File: config.mk
export PLATFORM = asap7
export DESIGN_NAME = ttl_and_arbiter_rr
export DESIGN_NICKNAME = d
export VERILOG_FILES = /design/src/rtl/ttl_and_arbiter_rr.sv
export SDC_FILE = /design/constraint.sdc
export NUM_CORES = 1
export LEC_CHECK = 0
export BUFFER_PORTS_ARGS = -buffer_cell BUFx2_ASAP7_75t_R
export CAP_MARGIN = 20
export CELL_PAD_IN_SITES_DETAIL_PLACEMENT = 1
export CELL_PAD_IN_SITES_GLOBAL_PLACEMENT = 1
export CORE_MARGIN = 2.5
export CORE_UTILIZATION = 41
export CORNER = WC
export CTS_CLUSTER_SIZE = 12
export DETAILED_ROUTE_END_ITERATION = 12
export PLACE_DENSITY_LB_ADDON = 0.2
export SKIP_LAST_GASP = 1
export SLEW_MARGIN = 20
export SYNTH_ARGS = -nofsm -noshare
export SYNTH_HDL_FRONTEND = slang
export SYNTH_SLANG_ARGS = --single-unit
export TNS_END_PERCENT = 50
File: constraint.sdc
# times in ps, capacitances in fF
create_clock -name Clk -period 370 [get_ports Clk]
set_input_delay 18.5 -clock Clk [delete_from_list [all_inputs] [get_ports Clk]]
set_output_delay 18.5 -clock Clk [all_outputs]
set_load 10 [all_outputs]
File: src/rtl/ttl_and_arbiter_rr.sv
// Time-shared WIDTH_IN-input AND evaluator serving BLOCKS requesters through a round-robin arbiter.
// Optional feature macro: TTL_ARB_LOCK_EN (adds Lock input so the previous winner can keep the evaluator).
module ttl_and_arbiter_rr #(
  parameter int BLOCKS     = 3,
  parameter int WIDTH_IN   = 3,
  parameter int DELAY_RISE = 0,
  parameter int DELAY_FALL = 0
) (
  input  logic                         Clk,
  input  logic                         Clear_bar,
  input  logic [BLOCKS-1:0]            Req,
`ifdef TTL_ARB_LOCK_EN
  input  logic [BLOCKS-1:0]            Lock,
`endif
  input  logic [BLOCKS*WIDTH_IN-1:0]   A_2D,
  output logic [BLOCKS-1:0]            Grant,
  output logic [BLOCKS-1:0]            Ack,
  output logic [BLOCKS-1:0]            Y,
  output logic                         Busy
);

  localparam int PW = (BLOCKS > 1) ? $clog2(BLOCKS) : 1;
  localparam int NOUT = 3 * BLOCKS + 1;

  localparam logic [1:0] S_IDLE = 2'd0;
  localparam logic [1:0] S_EVAL = 2'd1;
  localparam logic [1:0] S_ACK  = 2'd2;

  logic [1:0]          state_r;
  logic [PW-1:0]       ptr_r;
  logic [PW-1:0]       win_r;
  logic [WIDTH_IN-1:0] cap_r;
  logic [BLOCKS-1:0]   grant_r;
  logic [BLOCKS-1:0]   ack_r;
  logic [BLOCKS-1:0]   y_r;
  logic                busy_r;
  logic                locked_r;

  logic [PW-1:0]       rr_idx_s;
  logic                rr_found_s;
  logic                take_lock_s;
  logic [PW-1:0]       next_win_s;
  logic [WIDTH_IN-1:0] cap_next_s;
  logic                any_req_s;

`ifdef TTL_ARB_LOCK_EN
  logic                prev_valid_r;
`endif

  function automatic logic [BLOCKS-1:0] onehot(input logic [PW-1:0] idx);
    logic [BLOCKS-1:0] v;
    v      = '0;
    v[idx] = 1'b1;
    return v;
  endfunction

  // Round-robin search: first set Req bit at or above the pointer, wrapping to zero.
  always_comb begin
    int  cand;
    logic hit;
    rr_idx_s   = '0;
    rr_found_s = 1'b0;
    cand       = 0;
    hit        = 1'b0;
    for (int off = 0; off < BLOCKS; off++) begin
      cand       = int'(ptr_r) + off;
      cand       = (cand >= BLOCKS) ? (cand - BLOCKS) : cand;
      hit        = !rr_found_s && Req[PW'(cand)];
      rr_idx_s   = hit ? PW'(cand) : rr_idx_s;
      rr_found_s = rr_found_s | hit;
    end
  end

  // Winner selection, including the lock override when that feature is built in.
  always_comb begin
`ifdef TTL_ARB_LOCK_EN
    take_lock_s = prev_valid_r && Req[win_r] && Lock[win_r];
`else
    take_lock_s = 1'b0;
`endif
    next_win_s = take_lock_s ? win_r : rr_idx_s;
    cap_next_s = A_2D[int'(next_win_s)*WIDTH_IN +: WIDTH_IN];
    any_req_s  = |Req;
  end

  // Grant / evaluate / acknowledge sequencer and per-requester result register.
  always_ff @(posedge Clk) begin
    if (!Clear_bar) begin
      state_r  <= S_IDLE;
      ptr_r    <= '0;
      win_r    <= '0;
      cap_r    <= '0;
      grant_r  <= '0;
      ack_r    <= '0;
      y_r      <= '0;
      busy_r   <= 1'b0;
      locked_r <= 1'b0;
    end else begin
      case (state_r)
        S_IDLE: begin
          if (any_req_s) begin
            state_r  <= S_EVAL;
            grant_r  <= onehot(next_win_s);
            win_r    <= next_win_s;
            cap_r    <= cap_next_s;
            busy_r   <= 1'b1;
            locked_r <= take_lock_s;
          end else begin
            state_r  <= S_IDLE;
          end
        end
        S_EVAL: begin
          y_r[win_r] <= &cap_r;
          ack_r      <= grant_r;
          state_r    <= S_ACK;
        end
        S_ACK: begin
          ack_r   <= '0;
          grant_r <= '0;
          busy_r  <= 1'b0;
          state_r <= S_IDLE;
          // A locked win keeps the rotation where it was.
          if (!locked_r) begin
            ptr_r <= (win_r == PW'(BLOCKS - 1)) ? '0 : PW'(win_r + 1'b1);
          end else begin
            ptr_r <= ptr_r;
          end
        end
        default: begin
          state_r <= S_IDLE;
          grant_r <= '0;
          ack_r   <= '0;
          busy_r  <= 1'b0;
        end
      endcase
    end
  end

`ifdef TTL_ARB_LOCK_EN
  // Remembers whether any grant has happened since reset, so lock is inert until then.
  always_ff @(posedge Clk) begin
    if (!Clear_bar) begin
      prev_valid_r <= 1'b0;
    end else if (state_r == S_ACK) begin
      prev_valid_r <= 1'b1;
    end else begin
      prev_valid_r <= prev_valid_r;
    end
  end
`endif

  logic [NOUT-1:0] raw_s;
  logic [NOUT-1:0] dly_s;

  assign raw_s = {grant_r, ack_r, y_r, busy_r};

  // Rise/fall delays are counted in Clk cycles; a level must persist that long to reach the pin.
  if (DELAY_RISE == 0 && DELAY_FALL == 0) begin : g_nodly
    assign dly_s = raw_s;
  end else begin : g_dly
    localparam int DMAX = (DELAY_RISE > DELAY_FALL) ? DELAY_RISE : DELAY_FALL;
    localparam int CW   = $clog2(DMAX + 1);
    for (genvar b = 0; b < NOUT; b++) begin : g_bit
      logic          q_r;
      logic [CW-1:0] cnt_r;
      int            tgt_s;

      // Delay selected by the direction the bit is heading.
      always_comb begin
        tgt_s = raw_s[b] ? DELAY_RISE : DELAY_FALL;
      end

      // Inertial filter: follows the source once it has differed for the selected delay.
      always_ff @(posedge Clk) begin
        if (!Clear_bar) begin
          q_r   <= 1'b0;
          cnt_r <= '0;
        end else if (raw_s[b] == q_r) begin
          cnt_r <= '0;
        end else if (int'(cnt_r) + 1 >= tgt_s) begin
          q_r   <= raw_s[b];
          cnt_r <= '0;
        end else begin
          cnt_r <= cnt_r + 1'b1;
        end
      end

      assign dly_s[b] = (raw_s[b] != q_r && tgt_s == 0) ? raw_s[b] : q_r;
    end
  end

  assign {Grant, Ack, Y, Busy} = dly_s;

endmodule
File: asap7_excerpts/config.mk
# Excerpt of asap7/config.mk
# A value set with ?= is a default, which the design's own settings replace.
export DONT_USE_CELLS          = *x1p*_ASAP7* *xp*_ASAP7*
export DONT_USE_CELLS          += SDF* ICG*
export MIN_ROUTING_LAYER       ?= M2
export MIN_CLK_ROUTING_LAYER   ?= M4
export MAX_ROUTING_LAYER       ?= M7
File: asap7_excerpts/tech.lef
# Excerpt of asap7/lef/asap7_tech_1x_201209.lef
LAYER M2
  TYPE ROUTING ;
  DIRECTION HORIZONTAL ;
  WIDTH 0.018 ;
  PITCH 0.045 0.036 ;
END M2
LAYER M3
  TYPE ROUTING ;
  DIRECTION VERTICAL ;
  PITCH 0.036 ;
  WIDTH 0.018 ;
END M3
LAYER M4
  TYPE ROUTING ;
  DIRECTION HORIZONTAL ;
  PITCH 0.048 ;
  WIDTH 0.024 ;
END M4
LAYER M5
  TYPE ROUTING ;
  DIRECTION VERTICAL ;
  PITCH 0.048 ;
  WIDTH 0.024 ;
END M5
LAYER M6
  TYPE ROUTING ;
  DIRECTION HORIZONTAL ;
  PITCH 0.064 ;
  WIDTH 0.032 ;
END M6
LAYER M7
  TYPE ROUTING ;
  DIRECTION VERTICAL ;
  PITCH 0.064 ;
  WIDTH 0.032 ;
  TYPE ROUTING ;
  DIRECTION VERTICAL ;
END M7
# Excerpt of asap7/lef/asap7sc7p5t_28_R_1x_220121a.lef
SITE asap7sc7p5t
  CLASS CORE ;
  SIZE 0.054 BY 0.270 ;
END asap7sc7p5t
File: asap7_excerpts/setRC.tcl
# Excerpt of asap7/setRC.tcl
# kohm/um and fF/um, for estimates until the routed wires are extracted.
set_layer_rc -layer M2 -resistance 4.62311E-02 -capacitance 1.84542E-01
set_layer_rc -layer M3 -resistance 3.63251E-02 -capacitance 1.53955E-01
set_layer_rc -layer M4 -resistance 2.03083E-02 -capacitance 1.89434E-01
set_layer_rc -layer M5 -resistance 1.93005E-02 -capacitance 1.71593E-01
set_layer_rc -layer M6 -resistance 1.18619E-02 -capacitance 1.76146E-01
set_layer_rc -layer M7 -resistance 1.25311E-02 -capacitance 1.47030E-01
set_wire_rc -signal -resistance 3.23151E-02 -capacitance 1.73323E-01
set_wire_rc -clock -resistance 5.13971E-02 -capacitance 1.44549E-01
File: asap7_excerpts/cells.lib
/* An excerpt, not the whole library; the values are those that the flow read. It holds, for a
   selection of cell families, the type with the most total area after synthesis (run 1). Some cells
   of the worst setup path after layout (run 1) are included. Delay tables are given for some arcs
   of that path, cut to the rows and columns near its slews and loads. Of an arc's conditions, only
   those that set its delay on the path are kept. All files have the units and conditions of the
   first. Other cells, attributes and tables are omitted. */
/* asap7/lib/NLDM/asap7sc7p5t_AO_RVT_SS_nldm_211120.lib.gz */
library (asap7sc7p5t_AO_RVT_SS_nldm_211120) {
  delay_model : table_lookup;
  capacitive_load_unit (1,ff);
  leakage_power_unit : "1pW";
  time_unit : "1ps";
  voltage_unit : "1V";
  nom_temperature : 100;
  nom_voltage : 0.63;
  operating_conditions (PVT_0P63V_100C) {
    process : 1;
    temperature : 100;
    voltage : 0.63;
  }
  lu_table_template (delay_template_7x7_x1) {
    variable_1 : input_net_transition;
    variable_2 : total_output_net_capacitance;
  }
  cell (AO21x2_ASAP7_75t_R) {
    area : 0.10206;
    pin (Y) {
      direction : output;
      function : "(A1 * A2) + (B)";
      timing () {
        related_pin : "B";
        timing_sense : positive_unate;
        timing_type : combinational;
        when : "(!A1 * A2)";
        cell_rise (delay_template_7x7_x1) {
          index_1 ("20, 40");
          index_2 ("1.44, 2.88, 5.76");
          values ( \
            "27.6767, 32.8423, 42.4477", \
            "34.3185, 39.5038, 49.1006" \
          );
        }
      }
    }
    pin (A1) {
      direction : input;
      capacitance : 0.514953;
    }
    pin (A2) {
      direction : input;
      capacitance : 0.529686;
    }
    pin (B) {
      direction : input;
      capacitance : 0.530288;
    }
  }
  cell (AO32x1_ASAP7_75t_R) {
    area : 0.11664;
    pin (Y) {
      direction : output;
      function : "(A1 * A2 * A3) + (B1 * B2)";
      timing () {
        related_pin : "B1";
        timing_sense : positive_unate;
        timing_type : combinational;
        when : "(A1 * A2 * !A3 * B2)";
        cell_rise (delay_template_7x7_x1) {
          index_1 ("10, 20, 40, 80");
          index_2 ("0.72, 1.44");
          values ( \
            "34.4663, 40.7022", \
            "37.7144, 43.8297", \
            "44.1145, 50.2219", \
            "54.5357, 60.8926" \
          );
        }
      }
    }
    pin (A1) {
      direction : input;
      capacitance : 0.466978;
    }
    pin (A2) {
      direction : input;
      capacitance : 0.382854;
    }
    pin (A3) {
      direction : input;
      capacitance : 0.431154;
    }
    pin (B1) {
      direction : input;
      capacitance : 0.415392;
    }
    pin (B2) {
      direction : input;
      capacitance : 0.373094;
    }
  }
}
/* asap7/lib/NLDM/asap7sc7p5t_INVBUF_RVT_SS_nldm_220122.lib.gz */
library (asap7sc7p5t_INVBUF_RVT_SS_nldm_211120) {
  cell (INVx1_ASAP7_75t_R) {
    area : 0.04374;
    leakage_power () {
      value : 707.158;
    }
    pin (Y) {
      direction : output;
      function : "!A";
    }
    pin (A) {
      direction : input;
      capacitance : 0.578766;
    }
  }
}
/* asap7/lib/NLDM/asap7sc7p5t_OA_RVT_SS_nldm_211120.lib.gz */
library (asap7sc7p5t_OA_RVT_SS_nldm_211120) {
  cell (OA211x2_ASAP7_75t_R) {
    area : 0.11664;
    leakage_power () {
      value : 2244.72;
    }
    pin (Y) {
      direction : output;
      function : "(A1 * B * C) + (A2 * B * C)";
    }
    pin (A1) {
      direction : input;
      capacitance : 0.452518;
    }
    pin (A2) {
      direction : input;
      capacitance : 0.481403;
    }
    pin (B) {
      direction : input;
      capacitance : 0.364942;
    }
    pin (C) {
      direction : input;
      capacitance : 0.375156;
    }
  }
}
/* asap7/lib/NLDM/asap7sc7p5t_SEQ_RVT_SS_nldm_220123.lib */
library (asap7sc7p5t_SEQ_RVT_SS_nldm_220123) {
  lu_table_template (delay_template_7x7) {
    variable_1 : input_net_transition;
    variable_2 : total_output_net_capacitance;
  }
  cell (DFFHQNx1_ASAP7_75t_R) {
    area : 0.2916;
    leakage_power () {
      value : 3148.24;
    }
    pin (QN) {
      direction : output;
      function : "IQN";
      timing () {
        related_pin : "CLK";
        timing_sense : non_unate;
        timing_type : rising_edge;
        cell_rise (delay_template_7x7) {
          index_1 ("20, 40, 80, 160");
          index_2 ("2.88, 5.76, 11.52");
          values ( \
            "94.5251, 115.641, 153.635", \
            "101.323, 122.435, 160.434", \
            "111.686, 132.8, 170.79", \
            "126.389, 147.51, 185.513" \
          );
        }
      }
    }
    pin (CLK) {
      direction : input;
      capacitance : 0.446638;
    }
    pin (D) {
      direction : input;
      capacitance : 0.524726;
    }
    ff (IQN,IQNN) {
      clocked_on : "CLK";
      next_state : "!D";
    }
  }
}
/* asap7/lib/NLDM/asap7sc7p5t_SIMPLE_RVT_SS_nldm_211120.lib.gz */
library (asap7sc7p5t_SIMPLE_RVT_SS_nldm_211120) {
  lu_table_template (delay_template_7x7_x1) {
    variable_1 : input_net_transition;
    variable_2 : total_output_net_capacitance;
  }
  cell (AND3x1_ASAP7_75t_R) {
    area : 0.08748;
    leakage_power () {
      value : 1507.8;
    }
    pin (Y) {
      direction : output;
      function : "(A * B * C)";
      timing () {
        related_pin : "C";
        timing_sense : positive_unate;
        timing_type : combinational;
        cell_rise (delay_template_7x7_x1) {
          index_1 ("20, 40");
          index_2 ("0.72, 1.44, 2.88");
          values ( \
            "37.4584, 43.3285, 53.571", \
            "41.2338, 47.1267, 57.3482" \
          );
        }
      }
    }
    pin (A) {
      direction : input;
      capacitance : 0.548668;
    }
    pin (B) {
      direction : input;
      capacitance : 0.511133;
    }
    pin (C) {
      direction : input;
      capacitance : 0.510343;
    }
  }
  cell (AND3x2_ASAP7_75t_R) {
    area : 0.10206;
    pin (Y) {
      direction : output;
      function : "(A * B * C)";
      timing () {
        related_pin : "B";
        timing_sense : positive_unate;
        timing_type : combinational;
        cell_rise (delay_template_7x7_x1) {
          index_1 ("80, 160");
          index_2 ("2.88, 5.76, 11.52");
          values ( \
            "64.8714, 76.0594, 95.763", \
            "78.7302, 90.0931, 110.23" \
          );
        }
      }
    }
    pin (A) {
      direction : input;
      capacitance : 0.548068;
    }
    pin (B) {
      direction : input;
      capacitance : 0.509482;
    }
    pin (C) {
      direction : input;
      capacitance : 0.542222;
    }
  }
}
### Word-level counts from Yosys, hierarchy flattened

Cells that the tools add are included.

* shift-type cells: 1
* equality and inequality tests: 4
* magnitude comparators: 10
* reductions and logical operators: 11
* mux-type cells: 28
* bitwise gates (word level): 2
* add/subtract/negate cells: 6
* multipliers: 1

Operator list (count)
* $mux W2: 7
* $lt A2 B4 Y1 const B: 3
* $pmux W3 S2: 2
* $mux W1: 10
* $shiftx A9 B5 Y3: 1
* $bmux W1 S2: 3
* $ge A3 B2 Y1 const B: 2
* $lt A2 B3 Y1 const B: 2
* $sub A2 B2 Y2 const B: 3
* $demux W1 S2: 2
* $eq A2 B2 Y1 const B: 2
* $ge A2 B1 Y1 const B: 2
* $logic_and A1 B1 Y1: 4
* $mul A2 B2 Y4 const B: 1
* $pmux W2 S2: 1
* $reduce_and A2 Y1: 2
* $add A2 B1 Y3 const B: 1
* $add A2 B2 Y3 const B: 1
* $bwmux W3: 1
* $mux W3: 1
* $reduce_and A3 Y1: 1
* $reduce_or A3 Y1: 1
* $add A2 B1 Y2 const B: 1
* $eq A2 B1 Y1 const B: 1
* 7 further kinds: 8

* output and inout port bits: 10
* register bits: 19
* logic and storage cells: 71

### Longest topological paths before layout

Gate-level depths: netlist (run 1).

* depth after elaboration: 17
* mapped depth: 6
* gate-level depth less buffers: 5

### Worst setup path after synthesis (run 1)

No wires, ideal clock.

* path kind: reg-to-reg
* start: reg state_r[1]
* end: reg y_r[1], in the netlist Y[1]
* required time: 342.4 ps
* library setup time: 27.6 ps
* cell stages (with the launch flop): 6
* clock period less this slack: 312.7 ps
* buffers on the path: 1
* data arrival time: 285.1 ps
* setup slack: 57.3 ps
* path through: DFFHQNx1 INVx1 OR4x1 NAND2x1 OA211x2 BUFx2

* word-level cells in the longest chain between the ends: 1

Ends and longest elaborated chain
* start: declaration: line 29 `logic [1:0] state_r;`
* start signal: assignment: line 89 `state_r <= S_IDLE;`
* start signal: assignment: line 102 `state_r <= S_EVAL;`
* start signal: assignment: line 109 `state_r <= S_IDLE;`
* $eq A2 B1 Y1: line 99 `case (state_r)`
* end signal: indexed assignment: line 113 `y_r[win_r] <= &cap_r;`
* end: declaration: line 35 `logic [BLOCKS-1:0] y_r;`

No other way between the ends.
A chain may end at the register's enable or synchronous reset.

### Worst setup path after layout (run 1)

* start: reg state_r[0]
* end: reg cap_r[0]

* word-level cells in the longest chain between the ends: 2

Ends and longest elaborated chain
* $logic_not A2 Y1: line 99
* $reduce_and A2 Y1 (no line)
* end signal: assignment: line 105 `cap_r <= cap_next_s;`
* end: declaration: line 32 `logic [WIDTH_IN-1:0] cap_r;`

No other way between the ends.

### Use of the excerpt's cells after synthesis (run 1)

Cells by type
* DFFHQNx1: count 19, area of all instances 5.540 um^2
* OA211x2: count 11, area of all instances 1.283 um^2
* INVx1: count 22, area of all instances 0.962 um^2
* AND3x1: count 9, area of all instances 0.787 um^2
* AO32x1: count 3, area of all instances 0.350 um^2
* AO21x2: count 3, area of all instances 0.306 um^2
* AND3x2: count 1, area of all instances 0.102 um^2
* other types (18): count 52, area of all instances 4.957 um^2
* all cells: count 120, area of all instances 14.288 um^2

### Slew, load and delay along the final worst setup path (run 1)

With extracted wires. A load is pins plus wire; the timer also models wire resistance, so a delay can differ from the table's value at that load.

* path kind: reg-to-reg
* clock arrival at the launching flip-flop: 68.3 ps

Arcs
* DFFHQNx1: arc CLK -> QN, transitions rise -> rise, wire delay to the input 0.0 ps, input slew 54.9 ps, load capacitance 6.97 fF, cell delay 133.9 ps, output arrival 202.2 ps
* AND3x2: arc B -> Y, transitions rise -> rise, wire delay to the input 0.7 ps, input slew 117.2 ps, load capacitance 3.31 fF, cell delay 72.9 ps, output arrival 275.8 ps
* AND3x1: arc C -> Y, transitions rise -> rise, wire delay to the input 0.3 ps, input slew 38.2 ps, load capacitance 0.69 fF, cell delay 40.6 ps, output arrival 316.8 ps
* AO32x1: arc B1 -> Y, transitions rise -> rise, wire delay to the input 0.1 ps, input slew 21.1 ps, load capacitance 0.61 fF, cell delay 37.1 ps, output arrival 354.0 ps
* AO21x2: arc B -> Y, transitions rise -> rise, wire delay to the input 0.0 ps, input slew 20.1 ps, load capacitance 0.56 fF, cell delay 24.6 ps, output arrival 378.6 ps

* data arrival time: 378.6 ps
* required time: 419.5 ps
* setup slack: 40.9 ps

==> impl_metrics.prom, run 1 <==
# TYPE chip_impl_metric gauge
chip_impl_metric{name="critical_path_required_time",unit="ps"} 420
chip_impl_metric{name="timing_max_transition_violations_final",unit=""} 0
chip_impl_info{name="timing.critical_path.cells",value="AND3x2 > AND3x1 > AO32x1 > AO21x2"} 1
chip_impl_metric{name="worst_ir_drop_vdd",unit="mV"} 3.32
chip_impl_metric{name="synth_area",unit="um^2"} 14.3
chip_impl_metric{name="numPortBuffers",unit=""} 23
chip_impl_metric{name="timing_hold_violations_final",unit=""} 0
chip_impl_metric{name="pwr_per_cell_area",unit="mW/mm^2"} 7520
chip_impl_metric{name="finalNonFillerCells",unit=""} 177
chip_impl_metric{name="combinationalPowerShare",unit=""} 0.286
chip_impl_metric{name="synth_nets",unit=""} 134
chip_impl_metric{name="grt_max_degree",unit=""} 17
chip_impl_metric{name="power.net_switching",unit="uW"} 39.6
chip_impl_metric{name="initial_utilization",unit=""} 0.432
chip_impl_metric{name="place_hpwl",unit="um"} 233
chip_impl_metric{name="detail-route-antenna-nets",unit=""} 0
chip_impl_metric{name="cts_max_level",unit=""} 1
chip_impl_metric{name="cellInternalPower",unit="uW"} 84.3
chip_impl_metric{name="synth_xor_xnor_area_share",unit=""} 0
chip_impl_info{name="synthTopCellsByArea",value="DFFHQNx1_ASAP7_75t_R (39%), OA211x2_ASAP7_75t_R (9.0%), INVx1_ASAP7_75t_R (6.7%), AND3x1_ASAP7_75t_R (5.5%), AO21x1_ASAP7_75t_R (5.5%)"} 1
chip_impl_metric{name="synth_warnings",unit=""} 1
chip_impl_metric{name="synth_adder_area_share",unit=""} 0
chip_impl_metric{name="finalWeightedCongestion",unit=""} 0.448
chip_impl_metric{name="coreArea",unit="um^2"} 33.1
chip_impl_metric{name="yosys.cell_types.count",unit=""} 25
chip_impl_metric{name="least_margin_pin_slew",unit="ps"} 117
chip_impl_metric{name="final-setup-viol-count",unit=""} 0
chip_impl_metric{name="maximum_net_fanout_on_the_critical_path",unit=""} 9
chip_impl_metric{name="share_of_the_synthesized_area_in_compound_gates_ao_oa_aoi_oai",unit=""} 0.233
chip_impl_info{name="clockRootBuffer",value="BUFx2_ASAP7_75t_R"} 1
chip_impl_metric{name="clock_latency",unit="ps"} 69
chip_impl_metric{name="m4WireLength",unit="um"} 29
chip_impl_metric{name="detailedPlace.worstSlack",unit="ps"} 49.2
chip_impl_metric{name="die_y",unit="um"} 10.9
chip_impl_info{name="capturing_element_type_of_the_critical_path",value="register"} 1
chip_impl_metric{name="avgSynthCellArea",unit="um^2"} 0.119
chip_impl_metric{name="final.setup.tns",unit="ps"} 0
chip_impl_metric{name="detail_route.wl_per_cell",unit="um"} 1.63
chip_impl_metric{name="cp_data_arrival_time",unit="ps"} 379
chip_impl_metric{name="max-cap-violations",unit=""} 0
chip_impl_metric{name="grt_pass1_wl",unit="um"} 477
chip_impl_metric{name="pwr-share-clk",unit=""} 0.247
chip_impl_metric{name="finalWorstPathRequiredPeriod",unit="ps"} 329
chip_impl_info{name="critical_path.startpoint_type",value="register"} 1
chip_impl_metric{name="m3RoutedLength",unit="um"} 135
chip_impl_metric{name="top_level_ports",unit=""} 24
chip_impl_info{name="cts_tree",value="built"} 1
chip_impl_metric{name="drtPass1Iterations",unit=""} 2
chip_impl_metric{name="yosys.area_share.simple",unit=""} 0.224
chip_impl_metric{name="route.detailed.vias_per_inst",unit=""} 5.64
chip_impl_metric{name="cts.sink_count",unit=""} 19
chip_impl_metric{name="holdWs",unit="ps"} 6.04
chip_impl_info{name="synth_largest_area_cell",value="DFFHQNx1_ASAP7_75t_R"} 1
chip_impl_metric{name="placed_cells",unit=""} 172
chip_impl_metric{name="route.vias.total",unit=""} 998
chip_impl_metric{name="period_share",unit=""} 0.889
chip_impl_info{name="main_combinational_cell_family_by_area_after_synthesis",value="compound AO/OA/AOI/OAI gates"} 1
chip_impl_info{name="final_common_cell",value="BUFx2_ASAP7_75t_R"} 1
chip_impl_metric{name="postCtsResizedCells",unit=""} 0
chip_impl_metric{name="floorplan_row_count",unit=""} 21
chip_impl_metric{name="antenna_cells",unit=""} 0
chip_impl_metric{name="final_layout_size_suffix_gt1_frac",unit=""} 0.378
chip_impl_metric{name="post-synth-top-area-fraction",unit=""} 0.388
chip_impl_info{name="status",value="finished clean"} 1
chip_impl_info{name="cp_slowest_cell",value="DFFHQNx1_ASAP7_75t_R"} 1
chip_impl_info{name="layout_common_cells",value="BUFx2_ASAP7_75t_R (28), INVx1_ASAP7_75t_R (22), DFFHQNx1_ASAP7_75t_R (19)"} 1
chip_impl_info{name="timing_worst_setup_path_type",value="reg -> reg"} 1
chip_impl_metric{name="relSlewSlack",unit=""} 0.634
chip_impl_metric{name="area_delta_synth_final",unit="%"} 15.5
chip_impl_info{name="min-delay-path-class",value="in -> reg"} 1
chip_impl_metric{name="p_leak",unit="nW"} 186
chip_impl_metric{name="first_global_vias",unit=""} 1015
chip_impl_metric{name="fmaxAchievable",unit="MHz"} 3040
chip_impl_metric{name="timing.final.ws_setup",unit="ps"} 40.9
chip_impl_metric{name="post-route-drc-count",unit=""} 0
chip_impl_metric{name="p_seq_frac",unit=""} 0.466
chip_impl_metric{name="die_area",unit="um^2"} 119
chip_impl_metric{name="syn-instance-count",unit=""} 120
chip_impl_metric{name="drt_first_iter_violations",unit=""} 29
chip_impl_metric{name="clock_tree.buffer_depth",unit=""} 2
chip_impl_info{name="rsz0062_at_grt",value="false"} 1
chip_impl_metric{name="final_nets",unit=""} 150
chip_impl_metric{name="skew",unit="ps"} 6.32
chip_impl_metric{name="ys_seq_elements",unit=""} 19
chip_impl_metric{name="cts_buffers",unit=""} 3
chip_impl_metric{name="grtUsageTotal",unit=""} 0.0307
chip_impl_metric{name="routedLengthm2",unit="um"} 117
chip_impl_metric{name="fin_util",unit=""} 0.499
chip_impl_metric{name="globalRouteOverflowTotal",unit=""} 0
chip_impl_metric{name="power.share.switching",unit=""} 0.319
chip_impl_metric{name="routed_wl",unit="um"} 288
chip_impl_metric{name="synth_sequential_area_ratio",unit=""} 0.388
chip_impl_metric{name="die_w",unit="um"} 10.9
chip_impl_metric{name="slowest_delay",unit="ps"} 134
chip_impl_metric{name="path_clk_slew",unit="ps"} 55
[critical path: cells and delay by family (launching register included)]
kind,cells,cell delay (ps)
flip-flops,1,134
AND/OR/NAND/NOR,2,114
AO/OA/AOI/OAI,2,62
[registers in the layout, indices dropped and copies added, names as in the netlist]
name	cells
state_r	2
win_r	2
Grant	3
ptr_r	2
Busy	1
Y	3
cap_r	3
Ack	3
[stage by stage]
stage	power (mW)	cell area (um^2)
2_1_floorplan	0.0921	14.3
3_3_place_gp	0.0951	16.0
3_5_place_dp	0.0957	16.0
4_1_cts	0.125	16.5
5_1_grt	0.129	16.5
6_report	0.124	16.5
[cell usage after synthesis, drive strengths merged]
cell type / count
AND3: 10
DFFHQN: 19
NAND2: 10
OR3: 2
OR2: 3
OAI22: 1
BUF: 14
AO21: 12
AOI21: 3
OR4: 2
AND2: 1
AND4: 1
NOR2: 3
NOR3: 1
OA21: 1
INV: 22
OA211: 11
AO32: 3
OR5: 1
[routing by layer]
layer | track usage | up-vias | share of wire
M6 | 0 | 0 | 0
M1 | - | 424 | -
M3 | 0.0583 | 32 | 0.47
M7 | 0 | - | 0
M2 | 0.0615 | 533 | 0.41
M4 | 0.0219 | 9 | 0.10
M5 | 0.00812 | 0 | 0.017
[power groups by stage]
stage          logic, mW  clock network (mW)  registers, mW
4_1_cts           0.0360              0.0310         0.0579
6_report          0.0355              0.0307         0.0579
3_3_place_gp      0.0353                   0         0.0599
2_1_floorplan     0.0331                   0         0.0590
3_5_place_dp      0.0357                   0         0.0600
5_1_grt           0.0373              0.0329         0.0583
[cell type report]
cell class / count / area (um^2)
inverters: 22 / 0.962
multi-input cells: 65 / 6.53
flip-flops and latches: 19 / 5.54
well taps: 42 / 1.22
fillers: 247 / 16.6
repair buffers: 25 / 1.82
clock buffers: 4 / 0.423
[kinds of logic (layout without fill, tap and decap cells)]
family | count (synthesis) | after routing
compound gates | 31 | 31
buf+inv | 36 | 51
flops | 19 | 19
simple gates | 34 | 34
[repair_timing]
action / 4_1_cts / 5_1_grt
hold buffers: 1 / 0
endpoints found under the hold margin: 3 / 0
setup endpoints to repair: 0 / 0
setup buffers: 0 / 0
[worst paths after layout]
path	slack [ps]	to	cells past startpoint	startpoint
worst min register to register	80	Busy$_SDFFE_PN0P_	1	Busy$_SDFFE_PN0P_
worst max-delay path	41	cap_r[0]$_SDFFE_PN0P_	4	state_r[0]$_SDFF_PN0_
worst min-delay path	6	cap_r[2]$_SDFFE_PN0P_	3	A_2D[5]
worst max register to register	41	cap_r[0]$_SDFFE_PN0P_	4	state_r[0]$_SDFF_PN0_
No activity file was read; power rests on OpenSTA's default activity.
==> run 2, diff against run 1 <==
BUFFER_PORTS_ARGS = -buffer_cell BUFx4_ASAP7_75t_R   (was -buffer_cell BUFx2_ASAP7_75t_R)
==> impl_metrics.prom, run 2 (same netlist as run 1, synthesis figures left out) <==
# TYPE chip_impl_metric gauge
chip_impl_info{name="grt_busiest_layer",value="M2"} 1
chip_impl_metric{name="reg2reg_depth",unit=""} 4
chip_impl_info{name="timing.rr.start",value="state_r[0]$_SDFF_PN0_"} 1
chip_impl_info{name="rsz0062_at_grt",value="false"} 1
chip_impl_metric{name="path_clk_slew",unit="ps"} 50
chip_impl_info{name="worstSetupStartpoint",value="state_r[0]$_SDFF_PN0_"} 1
chip_impl_metric{name="cts_buffers",unit=""} 3
chip_impl_info{name="layout_common_cells",value="BUFx4_ASAP7_75t_R (23), INVx1_ASAP7_75t_R (22), DFFHQNx1_ASAP7_75t_R (19)"} 1
chip_impl_info{name="final_common_cell",value="BUFx4_ASAP7_75t_R"} 1
chip_impl_metric{name="groute.layer.m2.usage",unit=""} 0.0610
chip_impl_metric{name="gr-usage-m3",unit=""} 0.0542
chip_impl_metric{name="pwr-share-clk",unit=""} 0.194
chip_impl_metric{name="max-cap-violations",unit=""} 0
chip_impl_metric{name="post-cts-setup-buffer-count",unit=""} 0
chip_impl_metric{name="worst_ir_drop_vdd",unit="mV"} 2.85
chip_impl_metric{name="skew",unit="ps"} 5.24
chip_impl_info{name="critical_path.startpoint_type",value="register"} 1
chip_impl_metric{name="cellInternalPower",unit="uW"} 79.9
chip_impl_metric{name="antenna_cells",unit=""} 0
chip_impl_metric{name="fin_total_pwr",unit="uW"} 119
chip_impl_metric{name="drt_first_iter_violations",unit=""} 14
chip_impl_metric{name="timing_hold_violations_final",unit=""} 0
chip_impl_metric{name="pwr_per_cell_area",unit="mW/mm^2"} 6980
chip_impl_metric{name="timing.hold.worst_path_depth",unit=""} 3
chip_impl_metric{name="routed_wl",unit="um"} 292
chip_impl_metric{name="finalWorstPathRequiredPeriod",unit="ps"} 325
chip_impl_metric{name="power.share.switching",unit=""} 0.326
chip_impl_metric{name="cts.sink_count",unit=""} 19
chip_impl_info{name="timing.critical_path.cells",value="AND3x2 > AND3x1 > AO32x1 > AO21x2"} 1
chip_impl_metric{name="finalWeightedCongestion",unit=""} 0.445
chip_impl_metric{name="coreArea",unit="um^2"} 33.1
chip_impl_metric{name="initial_utilization",unit=""} 0.432
chip_impl_metric{name="p_seq_frac",unit=""} 0.487
chip_impl_metric{name="final_nets",unit=""} 150
chip_impl_metric{name="slowest_delay",unit="ps"} 134
chip_impl_metric{name="r2r_slack",unit="ps"} 45
chip_impl_metric{name="p_leak",unit="nW"} 207
chip_impl_metric{name="timing.final.ws_setup",unit="ps"} 44.9
chip_impl_metric{name="power.net_switching",unit="uW"} 38.8
chip_impl_info{name="capturing_element_type_of_the_critical_path",value="register"} 1
chip_impl_metric{name="detail-route-antenna-nets",unit=""} 0
chip_impl_metric{name="drtPass1Iterations",unit=""} 4
chip_impl_info{name="cp_slowest_cell",value="DFFHQNx1_ASAP7_75t_R"} 1
chip_impl_metric{name="final-setup-viol-count",unit=""} 0
chip_impl_metric{name="cp_data_arrival_time",unit="ps"} 375
chip_impl_metric{name="timing_max_transition_violations_final",unit=""} 0
chip_impl_info{name="min-delay-path-class",value="in -> reg"} 1
chip_impl_metric{name="floorplan_row_count",unit=""} 21
chip_impl_metric{name="grt_pass1_wl",unit="um"} 461
chip_impl_metric{name="clock_latency",unit="ps"} 67
chip_impl_metric{name="critical_path_required_time",unit="ps"} 419
chip_impl_metric{name="first_global_vias",unit=""} 977
chip_impl_metric{name="groute.layer.m4.usage",unit=""} 0.0219
chip_impl_metric{name="clock_tree.buffer_depth",unit=""} 2
chip_impl_metric{name="least_margin_pin_slew",unit="ps"} 120
chip_impl_metric{name="die_w",unit="um"} 10.9
chip_impl_metric{name="fmaxAchievable",unit="MHz"} 3080
chip_impl_info{name="worstHoldStart",value="A_2D[5]"} 1
chip_impl_metric{name="top_level_ports",unit=""} 24
chip_impl_metric{name="place_hpwl",unit="um"} 234
chip_impl_metric{name="detail_route.wl_per_cell",unit="um"} 1.65
chip_impl_metric{name="maximum_net_fanout_on_the_critical_path",unit=""} 9
chip_impl_metric{name="final.setup.tns",unit="ps"} 0
chip_impl_metric{name="fillCellCount",unit=""} 247
chip_impl_metric{name="cp_num_cells",unit=""} 4
chip_impl_info{name="cp_top_family",value="flip-flops"} 1
chip_impl_metric{name="die_y",unit="um"} 10.9
chip_impl_metric{name="numPortBuffers",unit=""} 23
chip_impl_metric{name="die_area",unit="um^2"} 119
chip_impl_metric{name="period_share",unit=""} 0.879
chip_impl_metric{name="cts_max_level",unit=""} 1
chip_impl_metric{name="fin_util",unit=""} 0.515
chip_impl_metric{name="route.detailed.vias_per_inst",unit=""} 5.82
chip_impl_metric{name="detailedPlace.worstSlack",unit="ps"} 50.2
chip_impl_info{name="cts_tree",value="built"} 1
chip_impl_metric{name="relSlewSlack",unit=""} 0.626
chip_impl_metric{name="grtUsageTotal",unit=""} 0.0303
chip_impl_metric{name="route.vias.total",unit=""} 1031
chip_impl_metric{name="cp.buffers_inverters",unit=""} 0
chip_impl_info{name="clockRootBuffer",value="BUFx2_ASAP7_75t_R"} 1
chip_impl_info{name="status",value="finished clean"} 1
chip_impl_metric{name="area_delta_synth_final",unit="%"} 19.3
chip_impl_metric{name="combinationalPowerShare",unit=""} 0.319
chip_impl_metric{name="globalRouteOverflowTotal",unit=""} 0
chip_impl_metric{name="grt_max_degree",unit=""} 17
chip_impl_info{name="timing_worst_setup_path_type",value="reg -> reg"} 1
chip_impl_metric{name="post-route-drc-count",unit=""} 0
chip_impl_metric{name="final_layout_size_suffix_gt1_frac",unit=""} 0.378
==> run 2: cell count changes in the layout (fill, tap and decap cells not counted) <==
cell	change
BUFx2_ASAP7_75t_R	-22
BUFx10_ASAP7_75t_R	-1
BUFx4_ASAP7_75t_R	+23
==> run 2: path summary, 6_finish.rpt <==
path	to
max	cap_r[0]$_SDFFE_PN0P_
max reg2reg	cap_r[0]$_SDFFE_PN0P_
min reg2reg	Busy$_SDFFE_PN0P_
min	cap_r[2]$_SDFFE_PN0P_
==> run 2: power groups by stage <==
| stage | combinational, mW | sequential, mW | clock, mW |
|---|---|---|---|
| floorplan | 0.0331 | 0.0590 | 0 |
| global placement | 0.0377 | 0.0599 | 0 |
| detailed placement | 0.0382 | 0.0600 | 0 |
| CTS | 0.0384 | 0.0579 | 0.0236 |
| global route | 0.0398 | 0.0583 | 0.0250 |
| finish | 0.0379 | 0.0579 | 0.0231 |
==> run 2: worst reg2reg max path, delay by kind of cell, from the launching register on <==
kind             cells  stage delay (ps)
flip-flops           1              134
AO/OA/AOI/OAI        2               61
AND/OR/NAND/NOR      2              112
==> run 2: repair_timing <==
action / in CTS / in global routing
hold buffers: 1 / 0
hold endpoints to repair: 3 / 0
resized for setup: 0 / 0
==> run 2: area by class of cell <==
| class | count | area (um^2) | area share |
|---|---|---|---|
| timing repair buffer | 25 | 2.49 | 0.146 |
| inverter | 22 | 0.962 | 0.0565 |
| tap | 42 | 1.22 | 0.0719 |
| multi-input combinational | 65 | 6.53 | 0.383 |
| sequential | 19 | 5.54 | 0.325 |
| clock buffer | 4 | 0.292 | 0.0171 |
==> run 2: layer usage <==
metal | routed length, um | vias to the layer above
M5 | 10 | 0
M2 | 117 | 545
M6 | 0 | 0
M4 | 34 | 11
M1 | - | 424
M7 | 0 | -
M3 | 130 | 51
==> run 2: stage by stage <==
step	hold WS [ps]	std cells	instance area [um^2]
5_1_grt	15.8	177	17.0
4_1_cts	18.4	177	17.0
3_3_place_gp	78.6	172	16.7
6_report	20.4	177	17.0
3_5_place_dp	78.8	172	16.7
2_1_floorplan	39.3	120	14.3
==> run 3, diff against run 2 <==
==> constraint.sdc (replaced) <==
# times in ps, capacitances in fF
create_clock -name Clk -period 370 [get_ports Clk]
set_input_delay 55.5 -clock Clk [delete_from_list [all_inputs] [get_ports Clk]]
set_output_delay 55.5 -clock Clk [all_outputs]
set_load 10 [all_outputs]
==> impl_metrics.prom, run 3 (same netlist as run 1, synthesis figures left out) <==
# TYPE chip_impl_metric gauge
chip_impl_info{name="status",value="finished clean"} 1
chip_impl_metric{name="timing_hold_violations_final",unit=""} 0
chip_impl_metric{name="coreArea",unit="um^2"} 33.1
chip_impl_metric{name="cp_data_arrival_time",unit="ps"} 368
chip_impl_metric{name="drt_first_iter_violations",unit=""} 18
chip_impl_info{name="clockRootBuffer",value="BUFx2_ASAP7_75t_R"} 1
chip_impl_metric{name="least_margin_pin_slew",unit="ps"} 80.9
chip_impl_metric{name="route.detailed.vias_per_inst",unit=""} 5.58
chip_impl_metric{name="die_w",unit="um"} 10.9
chip_impl_metric{name="fin_total_pwr",unit="uW"} 119
chip_impl_metric{name="worst_ir_drop_vdd",unit="mV"} 3.07
chip_impl_info{name="rsz0062_at_grt",value="false"} 1
chip_impl_metric{name="max-cap-violations",unit=""} 0
chip_impl_info{name="capturing_element_type_of_the_critical_path",value="register"} 1
chip_impl_metric{name="first_global_vias",unit=""} 953
chip_impl_metric{name="timing_max_transition_violations_final",unit=""} 0
chip_impl_metric{name="maximum_net_fanout_on_the_critical_path",unit=""} 7
chip_impl_metric{name="place_hpwl",unit="um"} 231
chip_impl_metric{name="area_delta_synth_final",unit="%"} 19.8
chip_impl_info{name="critical_path.startpoint_type",value="register"} 1
chip_impl_metric{name="final.setup.tns",unit="ps"} 0
chip_impl_metric{name="pwr_per_cell_area",unit="mW/mm^2"} 6960
chip_impl_metric{name="numPortBuffers",unit=""} 23
chip_impl_metric{name="detail_route.wl_per_cell",unit="um"} 1.57
chip_impl_metric{name="postLayoutCellArea",unit="um^2"} 17.1
chip_impl_metric{name="p_leak",unit="nW"} 208
chip_impl_metric{name="routed_wl",unit="um"} 279
chip_impl_metric{name="top_level_ports",unit=""} 24
chip_impl_metric{name="die_y",unit="um"} 10.9
chip_impl_metric{name="postCtsResizedCells",unit=""} 0
chip_impl_metric{name="globalRouteOverflowTotal",unit=""} 0
chip_impl_metric{name="fin_util",unit=""} 0.518
chip_impl_metric{name="period_share",unit=""} 0.860
chip_impl_metric{name="grtUsageTotal",unit=""} 0.0287
chip_impl_info{name="cts_tree",value="built"} 1
chip_impl_metric{name="clock_tree.buffer_depth",unit=""} 2
chip_impl_info{name="timing_worst_setup_path_type",value="reg -> reg"} 1
chip_impl_metric{name="critical_path_required_time",unit="ps"} 420
chip_impl_metric{name="final-setup-viol-count",unit=""} 0
chip_impl_info{name="cp_slowest_cell",value="DFFHQNx1_ASAP7_75t_R"} 1
chip_impl_metric{name="fillCellCount",unit=""} 244
chip_impl_metric{name="slowest_delay",unit="ps"} 104
chip_impl_info{name="min-delay-path-class",value="in -> reg"} 1
chip_impl_metric{name="cts_buffers",unit=""} 3
chip_impl_metric{name="final_layout_size_suffix_gt1_frac",unit=""} 0.382
chip_impl_metric{name="initial_utilization",unit=""} 0.432
chip_impl_metric{name="finalWeightedCongestion",unit=""} 0.444
chip_impl_metric{name="skew",unit="ps"} 5.51
chip_impl_metric{name="post-route-drc-count",unit=""} 0
chip_impl_metric{name="die_area",unit="um^2"} 119
chip_impl_metric{name="grt_pass1_wl",unit="um"} 449
chip_impl_metric{name="cts.sink_count",unit=""} 19
chip_impl_info{name="layout_common_cells",value="BUFx4_ASAP7_75t_R (23), INVx1_ASAP7_75t_R (22), DFFHQNx1_ASAP7_75t_R (19)"} 1
chip_impl_metric{name="final_nets",unit=""} 151
chip_impl_metric{name="detailed_place.area",unit="um^2"} 16.8
chip_impl_metric{name="cts_max_level",unit=""} 1
chip_impl_metric{name="grt_max_degree",unit=""} 17
chip_impl_metric{name="hold_buffers",unit=""} 0
chip_impl_metric{name="floorplan_row_count",unit=""} 21
chip_impl_metric{name="path_clk_slew",unit="ps"} 51
chip_impl_info{name="final_common_cell",value="BUFx4_ASAP7_75t_R"} 1
chip_impl_metric{name="route.vias.total",unit=""} 994
chip_impl_metric{name="detail-route-antenna-nets",unit=""} 0
chip_impl_metric{name="relSlewSlack",unit=""} 0.747
chip_impl_metric{name="post-cts-setup-buffer-count",unit=""} 0
chip_impl_metric{name="antenna_cells",unit=""} 0
chip_impl_metric{name="finalWorstPathRequiredPeriod",unit="ps"} 318
chip_impl_metric{name="clock_latency",unit="ps"} 68
chip_impl_metric{name="drtPass1Iterations",unit=""} 2
chip_impl_metric{name="fmaxAchievable",unit="MHz"} 3140
chip_impl_info{name="timing.critical_path.cells",value="INVx1 > AND3x1 > OA21x2 > AO32x1 > AO21x2"} 1
## run 3: changes by cell type in the layout (fill, tap and decap cells not counted)
cell               change
BUFx2_ASAP7_75t_R      +1
## run 3: area by class of cell
class	count	area (um^2)	share of cell area
timing repair buffer	26	2.57	0.150
clock buffer	4	0.292	0.0170
inverter	22	0.962	0.0562
sequential	19	5.54	0.324
tap	42	1.22	0.0716
multi-input combinational	65	6.53	0.382
## run 3: metrics by stage
stage | std cells | worst slack (ps) | hold WS [ps]
6_report | 178 | 51.8 | 32.9
5_1_grt | 178 | 38.8 | 30.9
4_1_cts | 178 | 50.1 | 31.6
3_5_place_dp | 174 | 40.3 | 79.5
3_3_place_gp | 174 | 41.1 | 78.9
2_1_floorplan | 120 | 57.3 | 76.3
## run 3: worst max-delay path, delay by kind of cell (launching register included)
kind / cells / cell delay, ps
AOI/OAI and AO/OA: 3 / 112
buffers and inverters: 1 / 40
and+or+nand+nor: 1 / 43
DFF: 1 / 104
## run 3: per-layer routing
layer / GRT usage / wire (um)
M7: 0 / 0
M5: 0.0115 / 10
M4: 0.0219 / 32
M2: 0.0607 / 117
M3: 0.0480 / 118
M6: 0 / 0
## run 3: where the power goes
| part | switching [mW] | total (mW) | internal (mW) | leakage (nW) |
|---|---|---|---|---|
| clock network | 0.0146 | 0.0231 | 0.00858 | 3.77 |
| logic | 0.0211 | 0.0385 | 0.0173 | 153 |
| registers | 0.00311 | 0.0576 | 0.0544 | 51.8 |
## run 3: final timing paths
kind / from / end / slack [ps] / cells past startpoint
setup / recovery: ptr_r[0]$_SDFFE_PN0P_ / cap_r[0]$_SDFFE_PN0P_ / 52 / 5
hold / removal: Clear_bar / ptr_r[1]$_SDFFE_PN0P_ / 33 / 2
setup reg to reg: ptr_r[0]$_SDFFE_PN0P_ / cap_r[0]$_SDFFE_PN0P_ / 52 / 5
hold reg to reg: Busy$_SDFFE_PN0P_ / Busy$_SDFFE_PN0P_ / 79 / 1
